This run uses the IHP SG13G2 PDK with a modified .lib file. The gates' delay, capacitance and power values were changed, so the results differ from those of the original IHP SG13G2. The other PDK files (.lef, .gds, wire RC) are unchanged.

**config.mk**
```make
export PLATFORM = ihp-sg13g2
export DESIGN_NAME = task_arbiter
export DESIGN_NICKNAME = d
export VERILOG_FILES = /design/src/rtl/task_arbiter.sv
export SDC_FILE = /design/constraint.sdc
export NUM_CORES = 1
export LEC_CHECK = 0
export ABC_AREA = 1
export ABC_CLOCK_PERIOD_IN_PS = 2000
export BUFFER_PORTS_ARGS = -buffer_cell sg13g2_buf_4
export CAP_MARGIN = 20
export CORE_UTILIZATION = 35
export CTS_CLUSTER_DIAMETER = 40
export CTS_CLUSTER_SIZE = 5
export DETAILED_ROUTE_END_ITERATION = 10
export LIB_FILES = /design/modified/sg13g2_stdcell_typ_1p20V_25C.lib
export PLACE_DENSITY = 0.63
export SKIP_CTS_REPAIR_TIMING = 1
export SKIP_LAST_GASP = 1
export SYNTH_ARGS = -nofsm -noshare
export SYNTH_HDL_FRONTEND = slang
export SYNTH_SLANG_ARGS = --single-unit
```
**constraint.sdc**
```tcl
create_clock -name clk -period 2 [get_ports clk]
set_input_delay 0.2 -clock clk [delete_from_list [all_inputs] [get_ports clk]]
set_output_delay 0.2 -clock clk [all_outputs]
set_load 0.02 [all_outputs]
```
**src/rtl/task_arbiter.sv**
```systemverilog
// Round-robin task arbiter: grants one channel at a time until it reports done or
// the watchdog expires, then leaves one idle cycle before the next grant.
module task_arbiter #(
  parameter int unsigned N_TASKS        = 4,
  parameter int unsigned TIMEOUT_CYCLES = 16,
  parameter bit          SKIP_IDLE      = 1'b0
) (
  input  logic                       clk,
  input  logic                       rst,
  input  logic [N_TASKS-1:0]         req,
  input  logic [N_TASKS-1:0]         done,
  output logic [N_TASKS-1:0]         grant,
  output logic [$clog2(N_TASKS)-1:0] cur_id,
  output logic                       busy,
  output logic                       timeout,
  output logic [$clog2(N_TASKS)-1:0] timeout_id,
  output logic                       spurious
);

  localparam int unsigned    IDW     = $clog2(N_TASKS);
  localparam logic [15:0]    TO_LAST = 16'(TIMEOUT_CYCLES - 1);
  localparam logic [IDW-1:0] LAST_ID = IDW'(N_TASKS - 1);

  typedef enum logic [1:0] {ARB, GRANT, GAP} state_e;

  state_e               state_q, state_d;
  logic [IDW-1:0]       ptr_q, ptr_d;
  logic [IDW-1:0]       cur_id_q, cur_id_d;
  logic [IDW-1:0]       tid_q, tid_d;
  logic [N_TASKS-1:0]   grant_q, grant_d;
  logic [15:0]          cnt_q, cnt_d;
  logic                 timeout_q, timeout_d;
  logic                 spurious_q, spurious_d;

  logic [N_TASKS-1:0]   eligible;
  logic                 pick_vld;
  logic [IDW-1:0]       pick_id;
  logic [IDW-1:0]       next_id;

  // Without SKIP_IDLE every channel is eligible, so the search lands on ptr itself.
  assign eligible = req | {N_TASKS{!SKIP_IDLE}};
  assign next_id  = (cur_id_q == LAST_ID) ? '0 : cur_id_q + 1'b1;

  always_comb begin
    logic [IDW-1:0] idx;
    pick_vld = 1'b0;
    pick_id  = ptr_q;
    idx      = '0;
    for (int unsigned i = 0; i < N_TASKS; i++) begin
      idx = IDW'((32'(ptr_q) + i) % N_TASKS);
      if (!pick_vld && eligible[idx]) begin
        pick_vld = 1'b1;
        pick_id  = idx;
      end
    end
  end

  always_comb begin
    state_d    = state_q;
    ptr_d      = ptr_q;
    grant_d    = grant_q;
    cur_id_d   = cur_id_q;
    cnt_d      = cnt_q;
    tid_d      = tid_q;
    timeout_d  = 1'b0;
    spurious_d = |(done & ~grant_q);
    case (state_q)
      ARB, GAP: begin
        grant_d = '0;
        if (pick_vld) begin
          grant_d[pick_id] = 1'b1;
          cur_id_d         = pick_id;
          cnt_d            = '0;
          state_d          = GRANT;
        end else begin
          state_d = ARB;
        end
      end
      GRANT: begin
        // done beats a coincident watchdog expiry
        if (done[cur_id_q]) begin
          grant_d = '0;
          ptr_d   = next_id;
          state_d = GAP;
        end else if (TIMEOUT_CYCLES != 0 && cnt_q == TO_LAST) begin
          grant_d   = '0;
          ptr_d     = next_id;
          timeout_d = 1'b1;
          tid_d     = cur_id_q;
          state_d   = GAP;
        end else begin
          cnt_d = cnt_q + 16'd1;
        end
      end
      default: begin
        grant_d = '0;
        state_d = ARB;
      end
    endcase
  end

  always_ff @(posedge clk or posedge rst) begin
    if (rst) begin
      state_q    <= ARB;
      ptr_q      <= '0;
      grant_q    <= '0;
      cur_id_q   <= '0;
      cnt_q      <= '0;
      tid_q      <= '0;
      timeout_q  <= 1'b0;
      spurious_q <= 1'b0;
    end else begin
      state_q    <= state_d;
      ptr_q      <= ptr_d;
      grant_q    <= grant_d;
      cur_id_q   <= cur_id_d;
      cnt_q      <= cnt_d;
      tid_q      <= tid_d;
      timeout_q  <= timeout_d;
      spurious_q <= spurious_d;
    end
  end

  assign grant      = grant_q;
  assign cur_id     = cur_id_q;
  assign busy       = |grant_q;
  assign timeout    = timeout_q;
  assign timeout_id = tid_q;
  assign spurious   = spurious_q;

endmodule

```
**ihp-sg13g2_excerpts/config.mk**
```make
# From ihp-sg13g2/config.mk (excerpt)
# The design's config.mk overrides what is set with ?=.
export DONT_USE_CELLS += \
sg13g2_lgcp_1 \
sg13g2_sighold \
sg13g2_slgcp_1 \
sg13g2_dfrbp_2
export IO_PLACER_V ?= Metal2
export IO_PLACER_H ?= Metal3
export CORE_MARGIN ?= 17.5
export PLACE_DENSITY ?= 0.65
export MIN_ROUTING_LAYER    ?= Metal2
export MAX_ROUTING_LAYER    ?= Metal5
```
**ihp-sg13g2_excerpts/tech.lef**
```lef
# From ihp-sg13g2/lef/sg13g2_tech.lef (excerpt)
LAYER Metal1
  TYPE ROUTING ;
  DIRECTION HORIZONTAL ;
  PITCH 0.42 ;
  WIDTH 0.16 ;
END Metal1
LAYER Metal2
  TYPE ROUTING ;
  DIRECTION VERTICAL ;
  PITCH 0.48 ;
  WIDTH 0.20 ;
END Metal2
LAYER Metal3
  TYPE ROUTING ;
  DIRECTION HORIZONTAL ;
  PITCH 0.42 ;
  WIDTH 0.20 ;
END Metal3
LAYER Metal4
  TYPE ROUTING ;
  DIRECTION VERTICAL ;
  PITCH 0.48 ;
  WIDTH 0.20 ;
END Metal4
LAYER Metal5
  TYPE ROUTING ;
  DIRECTION HORIZONTAL ;
  PITCH 0.42 ;
  WIDTH 0.20 ;
END Metal5
# From ihp-sg13g2/lef/sg13g2_stdcell.lef (excerpt)
SITE CoreSite
  CLASS CORE ;
  SIZE 0.48 BY 3.78 ;
END CoreSite
```
**ihp-sg13g2_excerpts/setRC.tcl**
```tcl
# From ihp-sg13g2/setRC.tcl (excerpt)
# Resistance in kohm and capacitance in pF, per um of wire. Final timing uses extracted values instead.
set_layer_rc -layer Metal2 -resistance 2.53519E-03 -capacitance 1.69121E-04
set_layer_rc -layer Metal3 -resistance 1.54329E-03 -capacitance 1.82832E-04
set_layer_rc -layer Metal4 -resistance 6.31424E-04 -capacitance 1.66454E-04
set_layer_rc -layer Metal5 -resistance 6.84051E-04 -capacitance 8.57431E-05
set_wire_rc -signal -resistance 2.07259E-03 -capacitance 1.73072E-04
set_wire_rc -clock -resistance 2.48603E-03 -capacitance 1.44812E-04
```
**ihp-sg13g2_excerpts/modified/cells.lib**
```liberty
/* modified .lib: these are not the original PDK's values */
/* An excerpt, not the whole library; the values are the modified ones that the flow read. It holds,
   for a selection of cell families, the type with the most instances after synthesis of the first
   run. It also covers part of the worst setup path after layout of the first run. Some of that
   path's arcs have their delay table, with only the index points near the path's slews and loads.
   The other tables are samples, cut to their first index points. Everything else is left out. */
/* /design/modified/sg13g2_stdcell_typ_1p20V_25C.lib (modified) */
library (sg13g2_stdcell_typ_1p20V_25C) {
  delay_model : table_lookup;
  capacitive_load_unit (1,pf);
  leakage_power_unit : "1pW";
  time_unit : "1ns";
  voltage_unit : "1V";
  nom_voltage : 1.2;
  power_lut_template (POWER_7x7ds1) {
    variable_1 : input_transition_time;
    variable_2 : total_output_net_capacitance;
  }
  lu_table_template (TIMING_DELAY_7x7ds1) {
    variable_1 : input_net_transition;
    variable_2 : total_output_net_capacitance;
  }
  power_lut_template (passive_POWER_7x1ds1) {
    variable_1 : input_transition_time;
  }
  cell (sg13g2_a21oi_1) {
    area : 9.072;
    cell_leakage_power : 162.557;
    pin (Y) {
      direction : "output";
      function : "!((A1*A2)+B1)";
      timing () {
        related_pin : "A1";
        timing_sense : negative_unate;
        timing_type : combinational;
        cell_rise (TIMING_DELAY_7x7ds1) {
          index_1 ("0.0966, 0.174");
          index_2 ("0.001, 0.0234");
          values ( \
            "0.0893568, 0.259729", \
            "0.106686, 0.293296" \
          );
        }
      }
    }
    pin (A1) {
      direction : "input";
      capacitance : 0.00298378;
      rise_capacitance : 0.00295606;
      fall_capacitance : 0.0030115;
    }
    pin (A2) {
      direction : "input";
      capacitance : 0.003019;
      rise_capacitance : 0.00306486;
      fall_capacitance : 0.00297313;
    }
    pin (B1) {
      direction : "input";
      capacitance : 0.00284951;
      rise_capacitance : 0.00291931;
      fall_capacitance : 0.00277971;
    }
  }
  cell (sg13g2_buf_4) {
    area : 14.5152;
    cell_leakage_power : 691.576;
    pin (X) {
      direction : "output";
      function : "A";
      timing () {
        related_pin : "A";
        timing_sense : positive_unate;
        timing_type : combinational;
        cell_rise (TIMING_DELAY_7x7ds1) {
          index_1 ("0.0186, 0.0966, 0.174");
          index_2 ("0.001, 0.0936");
          values ( \
            "0.104877, 0.216779", \
            "0.166592, 0.280244", \
            "0.210262, 0.327574" \
          );
        }
      }
    }
    pin (A) {
      direction : "input";
      capacitance : 0.00429449;
      rise_capacitance : 0.00447667;
      fall_capacitance : 0.00411233;
    }
  }
  cell (sg13g2_dfrbpq_1) {
    area : 48.9888;
    cell_leakage_power : 806.615;
    pin (Q) {
      direction : "output";
      function : "IQ";
      timing () {
        related_pin : "CLK";
        timing_sense : non_unate;
        timing_type : rising_edge;
        cell_rise (TIMING_DELAY_7x7ds1) {
          index_1 ("0.0186, 0.0966, 0.174");
          index_2 ("0.039, 0.0648, 0.108");
          values ( \
            "0.299305, 0.380518, 0.515601", \
            "0.342541, 0.42335, 0.558522", \
            "0.371398, 0.452194, 0.587324" \
          );
        }
      }
    }
    pin (CLK) {
      direction : "input";
      capacitance : 0.00279738;
      rise_capacitance : 0.00299904;
      fall_capacitance : 0.0025621;
      internal_power () {
        rise_power (passive_POWER_7x1ds1) {
          index_1 ("0.0186, 0.0966");
          values ( \
            "0.0114887, 0.0110869" \
          );
        }
      }
    }
    pin (D) {
      direction : "input";
      capacitance : 0.00143382;
      rise_capacitance : 0.00142363;
      fall_capacitance : 0.00144402;
    }
    pin (RESET_B) {
      direction : "input";
      capacitance : 0.00513753;
      rise_capacitance : 0.00514756;
      fall_capacitance : 0.00512916;
    }
    ff (IQ,IQN) {
      clear : "RESET_B'";
      clocked_on : "CLK";
      next_state : "D";
    }
  }
  cell (sg13g2_inv_1) {
    area : 5.4432;
    cell_leakage_power : 137.347;
    pin (Y) {
      direction : "output";
      function : "!(A)";
    }
    pin (A) {
      direction : "input";
      capacitance : 0.00309685;
      rise_capacitance : 0.00315274;
      fall_capacitance : 0.00304097;
    }
  }
  cell (sg13g2_inv_4) {
    area : 10.8864;
    pin (Y) {
      direction : "output";
      function : "!(A)";
      timing () {
        related_pin : "A";
        timing_sense : negative_unate;
        timing_type : combinational;
        cell_fall (TIMING_DELAY_7x7ds1) {
          index_1 ("0.174, 0.3294, 0.6408");
          index_2 ("0.001, 0.0936, 0.156");
          values ( \
            "0.0475213, 0.180436, 0.233677", \
            "0.0593272, 0.240921, 0.30949", \
            "0.0753164, 0.330062, 0.422958" \
          );
        }
      }
    }
    pin (A) {
      direction : "input";
      capacitance : 0.0121188;
      rise_capacitance : 0.0123361;
      fall_capacitance : 0.0119014;
    }
  }
  cell (sg13g2_nand2_1) {
    area : 7.2576;
    cell_leakage_power : 174.678;
    pin (Y) {
      direction : "output";
      function : "!(A*B)";
      internal_power () {
        related_pin : "B";
        rise_power (POWER_7x7ds1) {
          index_1 ("0.0186, 0.0966");
          index_2 ("0.001, 0.0234");
          values ( \
            "0.00220587, 0.00237271", \
            "0.00203336, 0.00221878" \
          );
        }
      }
    }
    pin (A) {
      direction : "input";
      capacitance : 0.00305909;
      rise_capacitance : 0.0031033;
      fall_capacitance : 0.00301487;
    }
    pin (B) {
      direction : "input";
      capacitance : 0.00315681;
      rise_capacitance : 0.00328179;
      fall_capacitance : 0.00303181;
    }
  }
  cell (sg13g2_nand3_1) {
    area : 9.072;
    pin (Y) {
      direction : "output";
      function : "!(A*B*C)";
      timing () {
        related_pin : "C";
        timing_sense : negative_unate;
        timing_type : combinational;
        cell_fall (TIMING_DELAY_7x7ds1) {
          index_1 ("0.0186, 0.0966, 0.174");
          index_2 ("0.001, 0.0234, 0.039");
          values ( \
            "0.0691528, 0.232941, 0.345386", \
            "0.1003, 0.270753, 0.383801", \
            "0.120866, 0.302721, 0.417259" \
          );
        }
      }
    }
    pin (A) {
      direction : "input";
      capacitance : 0.00305256;
      rise_capacitance : 0.00309068;
      fall_capacitance : 0.00301443;
    }
    pin (B) {
      direction : "input";
      capacitance : 0.00319006;
      rise_capacitance : 0.0033018;
      fall_capacitance : 0.00307831;
    }
    pin (C) {
      direction : "input";
      capacitance : 0.00315792;
      rise_capacitance : 0.00328627;
      fall_capacitance : 0.00302958;
    }
  }
  cell (sg13g2_nor2_1) {
    area : 7.2576;
    cell_leakage_power : 194.041;
    pin (Y) {
      direction : "output";
      function : "!(A+B)";
      internal_power () {
        related_pin : "B";
        rise_power (POWER_7x7ds1) {
          index_1 ("0.0186, 0.0966, 0.174");
          index_2 ("0.001, 0.0234, 0.039");
          values ( \
            "0.00236173, 0.00280347, 0.00280612", \
            "0.00227354, 0.00253567, 0.00257322", \
            "0.00243646, 0.00251228, 0.00253241" \
          );
        }
      }
    }
    pin (A) {
      direction : "input";
      capacitance : 0.00407451;
      rise_capacitance : 0.00403632;
      fall_capacitance : 0.0041127;
    }
    pin (B) {
      direction : "input";
      capacitance : 0.00391154;
      rise_capacitance : 0.00401031;
      fall_capacitance : 0.00381276;
    }
  }
  cell (sg13g2_nor2_2) {
    area : 10.8864;
    pin (Y) {
      direction : "output";
      function : "!(A+B)";
      timing () {
        related_pin : "B";
        timing_sense : negative_unate;
        timing_type : combinational;
        cell_rise (TIMING_DELAY_7x7ds1) {
          index_1 ("0.0186, 0.0966, 0.174");
          index_2 ("0.001, 0.0234, 0.039");
          values ( \
            "0.0313715, 0.10031, 0.146425", \
            "0.0521007, 0.134574, 0.181724", \
            "0.0627675, 0.163229, 0.214549" \
          );
        }
      }
    }
    pin (A) {
      direction : "input";
      capacitance : 0.00777645;
      rise_capacitance : 0.00771518;
      fall_capacitance : 0.00783771;
    }
    pin (B) {
      direction : "input";
      capacitance : 0.00750979;
      rise_capacitance : 0.0077065;
      fall_capacitance : 0.00731306;
    }
  }
  cell (sg13g2_o21ai_1) {
    area : 9.072;
    cell_leakage_power : 165.898;
    pin (Y) {
      direction : "output";
      function : "!((A1+A2)*B1)";
      timing () {
        related_pin : "A1";
        timing_sense : negative_unate;
        timing_type : combinational;
        cell_rise (TIMING_DELAY_7x7ds1) {
          index_1 ("0.0186, 0.0966, 0.174");
          index_2 ("0.001, 0.0234");
          values ( \
            "0.0775361, 0.259407", \
            "0.110604, 0.296997", \
            "0.132105, 0.329167" \
          );
        }
      }
    }
    pin (A1) {
      direction : "input";
      capacitance : 0.00404586;
      rise_capacitance : 0.00415702;
      fall_capacitance : 0.0039347;
    }
    pin (A2) {
      direction : "input";
      capacitance : 0.00400872;
      rise_capacitance : 0.00423305;
      fall_capacitance : 0.00378439;
    }
    pin (B1) {
      direction : "input";
      capacitance : 0.00385156;
      rise_capacitance : 0.00395954;
      fall_capacitance : 0.00374357;
    }
  }
  cell (sg13g2_xnor2_1) {
    area : 14.5152;
    cell_leakage_power : 475.231;
    pin (Y) {
      direction : "output";
      function : "!(A^B)";
      timing () {
        related_pin : "A";
        timing_sense : non_unate;
        timing_type : combinational;
        cell_rise (TIMING_DELAY_7x7ds1) {
          index_1 ("0.0186, 0.0966, 0.174");
          index_2 ("0.001, 0.0234");
          values ( \
            "0.0712589, 0.244204", \
            "0.107339, 0.286344", \
            "0.129752, 0.322741" \
          );
        }
      }
    }
    pin (A) {
      direction : "input";
      capacitance : 0.0053407;
      rise_capacitance : 0.00537223;
      fall_capacitance : 0.00530917;
    }
    pin (B) {
      direction : "input";
      capacitance : 0.00483389;
      rise_capacitance : 0.00485413;
      fall_capacitance : 0.00481366;
    }
  }
}
```
(results with the modified .lib)
==> Use of the excerpt's cells after synthesis of the first run <==
{ "synth_cell_usage": {"columns": ["lib_cell", "count", "area_um2"], "rows": [
  ["dfrbpq_1", 30, 1469.7],
  ["nor2_1", 30, 217.7],
  ["inv_1", 29, 157.9],
  ["nand2_1", 26, 188.7],
  ["a21oi_1", 13, 117.9],
  ["o21ai_1", 9, 81.6],
  ["nand3_1", 8, 72.6],
  ["nor2_2", 3, 32.7],
  ["buf_4", 1, 14.5],
  ["xnor2_1", 1, 14.5],
  ["inv_4", 1, 10.9],
  ["other types (9)", 28, 282.9],
  ["all cells", 179, 2661.6]
]} }

==> Cell delays on the worst setup path of the routed design of the first run <==
Loads are pin plus wire capacitance. Wire resistance can move a delay away from a plain table lookup.
{ "layout_launch": {"kind": "register -> register", "launch_clock_arrival_ns": 0.3459} }
{ "layout_arcs": {"columns": ["lib_cell", "pins", "edge_in_out", "wire_delay_in_ns", "in_slew_ns", "fanout", "output_load_pF", "cell_delay_ns"], "rows": [
  ["dfrbpq_1", "CLK -> Q", "rise -> rise", 0.0000, 0.0554, 8, 0.0486, 0.3493],
  ["inv_4", "A -> Y", "rise -> fall", 0.0004, 0.2273, 8, 0.0502, 0.1305],
  ["nor2_2", "B -> Y", "fall -> rise", 0.0007, 0.1015, 5, 0.0252, 0.1418],
  ["nand3_1", "C -> Y", "rise -> fall", 0.0003, 0.1258, 2, 0.0118, 0.1926],
  ["nor2_2", "B -> Y", "fall -> rise", 0.0002, 0.1480, 5, 0.0278, 0.1674],
  ["nor2b_2", "A -> Y", "rise -> fall", 0.0002, 0.1448, 8, 0.0517, 0.1520],
  ["nor2b_2", "A -> Y", "fall -> rise", 0.0005, 0.1107, 8, 0.0392, 0.1837],
  ["nand3_1", "A -> Y", "rise -> fall", 0.0010, 0.1858, 2, 0.0069, 0.1600],
  ["a21oi_1", "A1 -> Y", "fall -> rise", 0.0000, 0.1293, 1, 0.0031, 0.1133]
]} }
{ "layout_capture": {"arrival_time_ns": 1.9398, "required_time_ns": 2.2060, "setup_slack_ns": 0.2661} }

(results with the modified .lib)
==> results of run 1 <==
-- cells in the final DEF, fill, tap and decap left out --
cell	count
nor4_1	1
nor2b_2	2
dfrbpq_1	30
a22oi_1	3
o21ai_1	9
a21oi_1	13
nand2_1	26
buf_2	2
a21o_1	1
xnor2_1	1
nand4_1	2
nor3_1	7
nor3_2	1
nor2b_1	6
inv_4	1
nand2b_1	5
nor2_2	3
buf_4	25
nand3_1	8
nor2_1	30
buf_1	6
inv_1	29
-- where the power goes --
part	switching, mW	internal, mW
sequential	0.0820	1.01
combinational	0.293	0.218
clock	0.141	0.220
-- worst max-delay path, stage by stage, from the launching register on --
cell,delay [ps]
dfrbpq_1,350
inv_4,130
nor2_2,140
nand3_1,190
nor2_2,170
nor2b_2,150
nor2b_2,180
nand3_1,160
a21oi_1,110
-- flip-flops by register name (all words and copies together), names as in the netlist --
register,flops
spurious,1
ptr_q,2
cur_id,2
state_q,2
timeout,1
timeout_id,2
cnt_q,16
grant,4
-- final cells by class --
cell class | instances | area (µm²) | share of cell area [%]
multi-input combinational | 118 | 1009 | 32.84
clock buffer | 11 | 148.8 | 4.843
timing repair buffer | 22 | 275.8 | 8.978
inverter | 30 | 168.7 | 5.493
sequential | 30 | 1470 | 47.84
-- worst paths after layout --
| kind | start | to | slack [ps] | cells past startpoint |
|---|---|---|---|---|
| hold reg to reg | timeout_id[1] | timeout_id[1] | 350 | 2 |
| setup / recovery | state_q[0] | cnt_q[13] | 270 | 8 |
| max in group asynchronous | rst | timeout_id[1] | 1240 | 3 |
| setup reg to reg | state_q[0] | cnt_q[13] | 270 | 8 |
| min in group asynchronous | rst | ptr_q[0] | 290 | 2 |
| hold / removal | done[3] | spurious | 130 | 3 |
-- metrics by stage --
| stage | setup WS (ps) | total power, mW | instance area (µm²) | instances | utilization [%] |
|---|---|---|---|---|---|
| after floorplan | 590.8 | 1.432 | 2662 | 179 | - |
| after global placement | 267.1 | 1.621 | 2923 | 200 | 40.46 |
| after detailed placement | 252.7 | 1.623 | 2923 | 200 | 40.46 |
| after CTS | 229.8 | 1.985 | 3072 | 211 | 42.52 |
| after global routing | 56.36 | 2.078 | 3072 | 211 | 42.52 |
| final | 266.1 | 1.967 | 3072 | 211 | 42.52 |
-- routing by layer --
layer / up-vias / GRT usage (%)
Metal1: 658 / -
Metal2: 510 / 11.36
Metal3: 8 / 6.841
Metal4: 0 / 0
Metal5: - / 0
-- cell families (layout without fill, tap and decap cells) --
family / count (synthesis) / after routing / synth area share (%)
compound gates: 26 / 26 / 9.199
simple gates: 91 / 91 / 28.15
xor+xnor: 1 / 1 / 0.5454
buf+inv: 31 / 63 / 6.885
flops: 30 / 30 / 55.22
==> results.cfg, run 1 <==
[setup_path]
cp-end-kind = flop
critPathKind = flop to flop
path_max_fanout = 8
arrival_ps = 1940
required_ps = 2210
start_kind = flop

[timing]
setup_violations = 0
min_period_ps = 1734
max_slew_margin_pct = 86.44
fanout_violations = 0
final.setup.tns_ps = 0
tightest_slew_ps = 339.9
fmax_mhz = 576.7
drv_slew = 0
finalHoldViolations = 0
finClkSkew_ps = 7.185
fin_crit_sh_pct = 86.69
whs_ps = 129.1
rsz0062_at_grt = false

[clocking]
cts_tree = done
cts_sinks = 30
numCtsBuffers = 9
clk_path_buf_depth = 2
ctsHtreeMaxLevel = 3
clk_pin_slew_ps = 60
insertion_delay_ps = 350
cts-root-buf = buf_4

[power]
powerDensity_mw_per_mm2 = 640.2
p_leak_nw = 371.1
vdd.ir_drop.worst_v = 0.005275

[logic_synthesis]
syn-cell-area_mm2 = 0.002662
avgSynthCellArea_um2 = 14.87
synth_sequential_area_ratio_pct = 55.22
synth_seq_cells = 30
synthTopCellsByCount = 30 x dfrbpq_1, 30 x nor2_1, 29 x inv_1
synthTopCellsByArea = dfrbpq_1 55%, nor2_1 8.2%, nand2_1 7.1%
synth_top_flop_cell = dfrbpq_1
synth_nets = 189
synthCells = 179
synth_warnings = 1
yosysTopAreaCell = dfrbpq_1
ys_types = 20
yosys.area.top_type_share_pct = 55.22

[routing]
dr_wl_metal4_um = 73
antenna_left = 0
wl_um = 4184
viasPerCell = 5.573
first_pass_iters = 4
first_iter_violations = 60
wire_per_inst_um = 19.83
wl_metal3_um = 1746
wl_metal2_um = 2365
vias = 1176
drc_errors = 0
top_layer = Metal4

[placement]
dp_hpwl_um = 3163
globalplace.congestion = 0.4469
port_buffers = 16

[die]
row_count = 22
boundaryPins = 21
dieWidth_um = 122.2
start_util_pct = 36.84
die_area_mm2 = 0.01493
tapcell.inserted = 0
die-height_um = 122.2
core_mm2 = 0.007225

[status]
status = completed

[global_routing]
overflow = 0
grt_max_degree = 9
antenna_found_initial = 0
grt_pass1_vias = 1282
grt_pass1_wl_um = 7156
grt.total_usage_pct = 4.420

[layout]
fillerInstances = 470
final_net_count = 221
n_antenna_cell = 0
area_growth_syn_to_layout_pct = 15.41
drive_gt1_share_pct = 16.11

[run]
drv_cap = 0

[min_path]
hp-class = input port to flop
(Power assumes the default switching activity.)
==> run 2, diff against run 1 <==
--- a/config.mk
+++ b/config.mk
@@ -15,6 +15,7 @@
 export DETAILED_ROUTE_END_ITERATION = 10
 export LIB_FILES = /design/modified/sg13g2_stdcell_typ_1p20V_25C.lib
 export PLACE_DENSITY = 0.63
+export RECOVER_POWER = 50
 export SKIP_CTS_REPAIR_TIMING = 1
 export SKIP_LAST_GASP = 1
 export SYNTH_ARGS = -nofsm -noshare
(results with the modified .lib)
==> run 2 against run 1 <==
  * Sequential power is essentially flat
  * Sequential share of layout area grew 0.23 points
  * Maximum frequency is the same
  * Critical endpoint unchanged
  * Largest cell class unchanged
==> results.cfg, run 2 (synthesis results as in run 1) <==
[status]
status = completed

[placement]
globalplace.congestion = 0.4469
port_buffers = 16
dp_hpwl_um = 3163

[global_routing]
overflow = 0
grt.total_usage_pct = 4.420
antenna_found_initial = 0
grt_pass1_vias = 1282
grt_max_degree = 9
grt_pass1_wl_um = 7156

[setup_path]
arrival_ps = 1940
start_kind = flop
cp-end-kind = flop
critPathKind = flop to flop
slowest_delay_ps = 350
crit_path_cell_trace = inv_4 -> nor2_2 -> nand3_1 -> nor2_2 -> nor2b_2 -> nor2b_2 -> nand3_1 -> a21oi_1
required_ps = 2210
path_max_fanout = 8
crit_slowest_cell = dfrbpq_1

[routing]
first_iter_violations = 64
viasPerCell = 5.569
vias = 1175
drc_errors = 0
wl_um = 4183
antenna_left = 0
wire_per_inst_um = 19.82
first_pass_iters = 4

[clocking]
clk_path_buf_depth = 2
clk_pin_slew_ps = 60
cts-root-buf = buf_4
ctsHtreeMaxLevel = 3
numCtsBuffers = 9
cts_tree = done
cts_sinks = 30
insertion_delay_ps = 350

[timing]
final.setup.tns_ps = 0
fmax_mhz = 576.7
finClkSkew_ps = 7.185
min_period_ps = 1734
whs_ps = 129.1
max_slew_margin_pct = 86.47
fin_crit_sh_pct = 86.69
setup_violations = 0
fanout_violations = 0
tightest_slew_ps = 339.2
rsz0062_at_grt = false
finalHoldViolations = 0
drv_slew = 0

[power]
vdd.ir_drop.worst_v = 0.005280
powerDensity_mw_per_mm2 = 642.3
p_leak_nw = 370.9

[die]
row_count = 22
tapcell.inserted = 0
die_area_mm2 = 0.01493
boundaryPins = 21
core_mm2 = 0.007225
dieWidth_um = 122.2
die-height_um = 122.2
start_util_pct = 36.84

[run]
drv_cap = 0

[layout]
largest_reg_flops = 16
final_net_count = 221
drive_gt1_share_pct = 14.69
top_register = cnt_q
final_cell_mix = 30 x nor2_1, 30 x dfrbpq_1, 29 x inv_1, 26 x nand2_1, 22 x buf_4
area_growth_syn_to_layout_pct = 14.86
n_antenna_cell = 0

[min_path]
hp-class = input port to flop
## run 2: worst max-delay path, delay by kind of cell (launching register included)
kind / cells / cell delay (ps)
simple gates: 6 / 990
buf+inv: 1 / 130
flops: 1 / 350
compound gates: 1 / 110
## run 2: path summary, 6_finish.rpt
path	slack [ps]	startpoint	to	cells past startpoint
worst min register to register	350	timeout_id[1]	timeout_id[1]	2
worst min-delay path	130	done[3]	spurious	3
worst max-delay path	270	state_q[0]	cnt_q[13]	8
min in group asynchronous	490	rst	ptr_q[0]	2
worst max register to register	270	state_q[0]	cnt_q[13]	8
max in group asynchronous	1040	rst	timeout_id[1]	3
## run 2: through the flow
| stage | cell area [µm²] | setup slack (ps) | utilization (%) | total power [mW] | cells |
|---|---|---|---|---|---|
| CTS | 3072 | 229.8 | 42.52 | 1.985 | 211 |
| detailed placement | 2923 | 252.7 | 40.46 | 1.623 | 200 |
| finish | 3057 | 266.1 | 42.32 | 1.964 | 211 |
| floorplan | 2662 | 590.8 | - | 1.432 | 179 |
| global route | 3057 | 56.36 | 42.32 | 2.075 | 211 |
| global placement | 2923 | 267.1 | 40.46 | 1.621 | 200 |
## run 2: area by class of cell
type / instances / area (µm²)
fillers: 472 / 4168
inverters: 30 / 168.7
flip-flops and latches: 30 / 1470
repair buffers: 22 / 261.3
multi-input cells: 118 / 1009
clock buffers: 11 / 148.8
## run 2: where the power goes
| group | internal (mW) | switching [mW] | total [mW] |
|---|---|---|---|
| combinational | 0.215 | 0.293 | 0.508 |
| clock | 0.220 | 0.141 | 0.361 |
| sequential | 1.01 | 0.0819 | 1.09 |
| total | 1.45 | 0.516 | 1.96 |
## run 2: layer usage
layer / global-route usage [%] / wire length [µm] / up-vias
Metal1: - / - / 658
Metal2: 11.36 / 2370 / 509
Metal3: 6.841 / 1740 / 8
Metal4: 0 / 73 / 0
Metal5: 0 / 0 / -
==> run 3, diff against run 2 <==
--- a/config.mk
+++ b/config.mk
@@ -9,6 +9,7 @@
 export ABC_CLOCK_PERIOD_IN_PS = 2000
 export BUFFER_PORTS_ARGS = -buffer_cell sg13g2_buf_4
 export CAP_MARGIN = 20
+export CORE_ASPECT_RATIO = 1.75
 export CORE_UTILIZATION = 35
 export CTS_CLUSTER_DIAMETER = 40
 export CTS_CLUSTER_SIZE = 5
(results with the modified .lib)
==> run 3 against run 2 <==
  * Maximum frequency grew 1.0%
  * Die area grew 1.6%
  * Clock power grew 2%
  * Global-route usage grew 0.15 points
  * Core utilization shrank 1.5 points
  * Sequential power is essentially flat
  * Critical path depth grew 1
  * Via count grew 2.6%
  * Hold slack lost 9.6 ps
  * Clock skew shrank 1.4 ps
  * First-iteration DRC count shrank 17%
  * Critical path type unchanged
  * Critical endpoint is now cnt_q[12]
  * Largest cell class unchanged
==> results.cfg, run 3 (synthesis results as in run 1) <==
[status]
status = completed

[clocking]
clk_path_buf_depth = 2
cts_tree = done
cts_sinks = 30
cts-root-buf = buf_4
numCtsBuffers = 9
clk_pin_slew_ps = 60
ctsHtreeMaxLevel = 3
insertion_delay_ps = 360

[placement]
port_buffers = 16
globalplace.congestion = 0.4537
dp_slack_ps = 308.1
dp_hpwl_um = 3395
post_dp_cell_area_mm2 = 0.002925

[layout]
area_growth_syn_to_layout_pct = 13.50
final_cell_mix = 30 x nor2_1, 30 x dfrbpq_1, 29 x inv_1, 26 x nand2_1, 17 x buf_4
largest_reg_flops = 16
n_antenna_cell = 0
final_util_pct = 40.81
drive_gt1_share_pct = 12.32
stdcell_area_mm2 = 0.003021
final_net_count = 221
fillerInstances = 483
top_register = cnt_q

[min_path]
min_to = spurious
hp-class = input port to flop
worstHoldPathCells = 3
min-delay-start = done[3]

[timing]
fin_crit_sh_pct = 85.83
max_slew_margin_pct = 86.99
post-route-worst-setup-slack_ps = 283.5
drv_slew = 0
final.setup.tns_ps = 0
rsz0062_at_grt = false
min_period_ps = 1717
fmax_mhz = 582.6
setup_violations = 0
finClkSkew_ps = 5.819
fanout_violations = 0
tightest_slew_ps = 326.1
finalHoldViolations = 0

[run]
drv_cap = 0

[setup_path]
slowest_delay_ps = 290
required_ps = 2230
crit_slowest_cell = dfrbpq_1
reg2reg_slack_ps = 280
arrival_ps = 1950
r2r-start = state_q[0]
r2r_cells = 9
path_max_fanout = 8
critPathKind = flop to flop
start_kind = flop
cp-end-kind = flop
reg2reg_to = cnt_q[12]
crit_path_cell_trace = inv_4 -> nor2_2 -> nand3_1 -> nor2_2 -> nor2b_2 -> nor2b_2 -> nand3_1 -> nand2_1 -> nor2_1

[die]
tapcell.inserted = 0
die_area_mm2 = 0.01517
start_util_pct = 35.96
boundaryPins = 21
row_count = 30
die-height_um = 150.4
dieWidth_um = 100.9
core_mm2 = 0.007403

[global_routing]
antenna_found_initial = 0
grt_pass1_vias = 1221
grt.total_usage_pct = 4.572
grt_max_degree = 9
overflow = 0
grt_pass1_wl_um = 7250

[routing]
antenna_left = 0
first_iter_violations = 53
wl_um = 4414
vias = 1206
wire_per_inst_um = 20.92
first_pass_iters = 4
viasPerCell = 5.716
drc_errors = 0

[power]
total_power_mw = 1.960
powerDensity_mw_per_mm2 = 648.7
vdd.ir_drop.worst_v = 0.003075
p_leak_nw = 384.7
## run 3: changes by cell type in the layout (fill, tap and decap cells not counted)
| cell | delta |
|---|---|
| buf_1 | +5 |
| buf_4 | -5 |
## run 3: worst max-delay path by stage
stage,start,to,slack [ps],cells after the start
2_1_floorplan,cur_id[1],cnt_q[12],590,10
3_3_place_gp,state_q[0],cnt_q[12],320,9
3_5_place_dp,state_q[0],cnt_q[12],310,9
4_1_cts,state_q[0],cnt_q[12],280,9
5_1_grt,state_q[0],cnt_q[12],90,9
6_report,state_q[0],cnt_q[12],280,9
## run 3: final cells by class
| type | count | area [µm²] | share of cell area [%] |
|---|---|---|---|
| timing repair buffer | 22 | 225.0 | 7.447 |
| inverter | 30 | 168.7 | 5.586 |
| clock buffer | 11 | 148.8 | 4.925 |
| sequential | 30 | 1470 | 48.65 |
| multi-input combinational | 118 | 1009 | 33.39 |
## run 3: worst max-delay path, delay by kind of cell (launching register included)
family                 cells  cell delay, ps
buffers and inverters      1             110
and+or+nand+nor            8            1200
DFF                        1             290
## run 3: power breakdown
group	switching [mW]	internal, mW
Clock	0.146	0.220
Sequential	0.0767	1.01
Combinational	0.306	0.199
## run 3: per-stage QoR
step / std cells / hold WS, ps
2_1_floorplan: 179 / 313.3
3_3_place_gp: 200 / 335.7
3_5_place_dp: 200 / 329.6
4_1_cts: 211 / 100.5
5_1_grt: 211 / 110.1
6_report: 211 / 119.5
## run 3: metal layers
metal	GRT usage [%]	vias to the layer above	wire (µm)
Metal1	-	657	-
Metal2	14.80	531	2800
Metal3	5.035	18	1538
Metal4	0.1342	0	75
Metal5	0	-	0
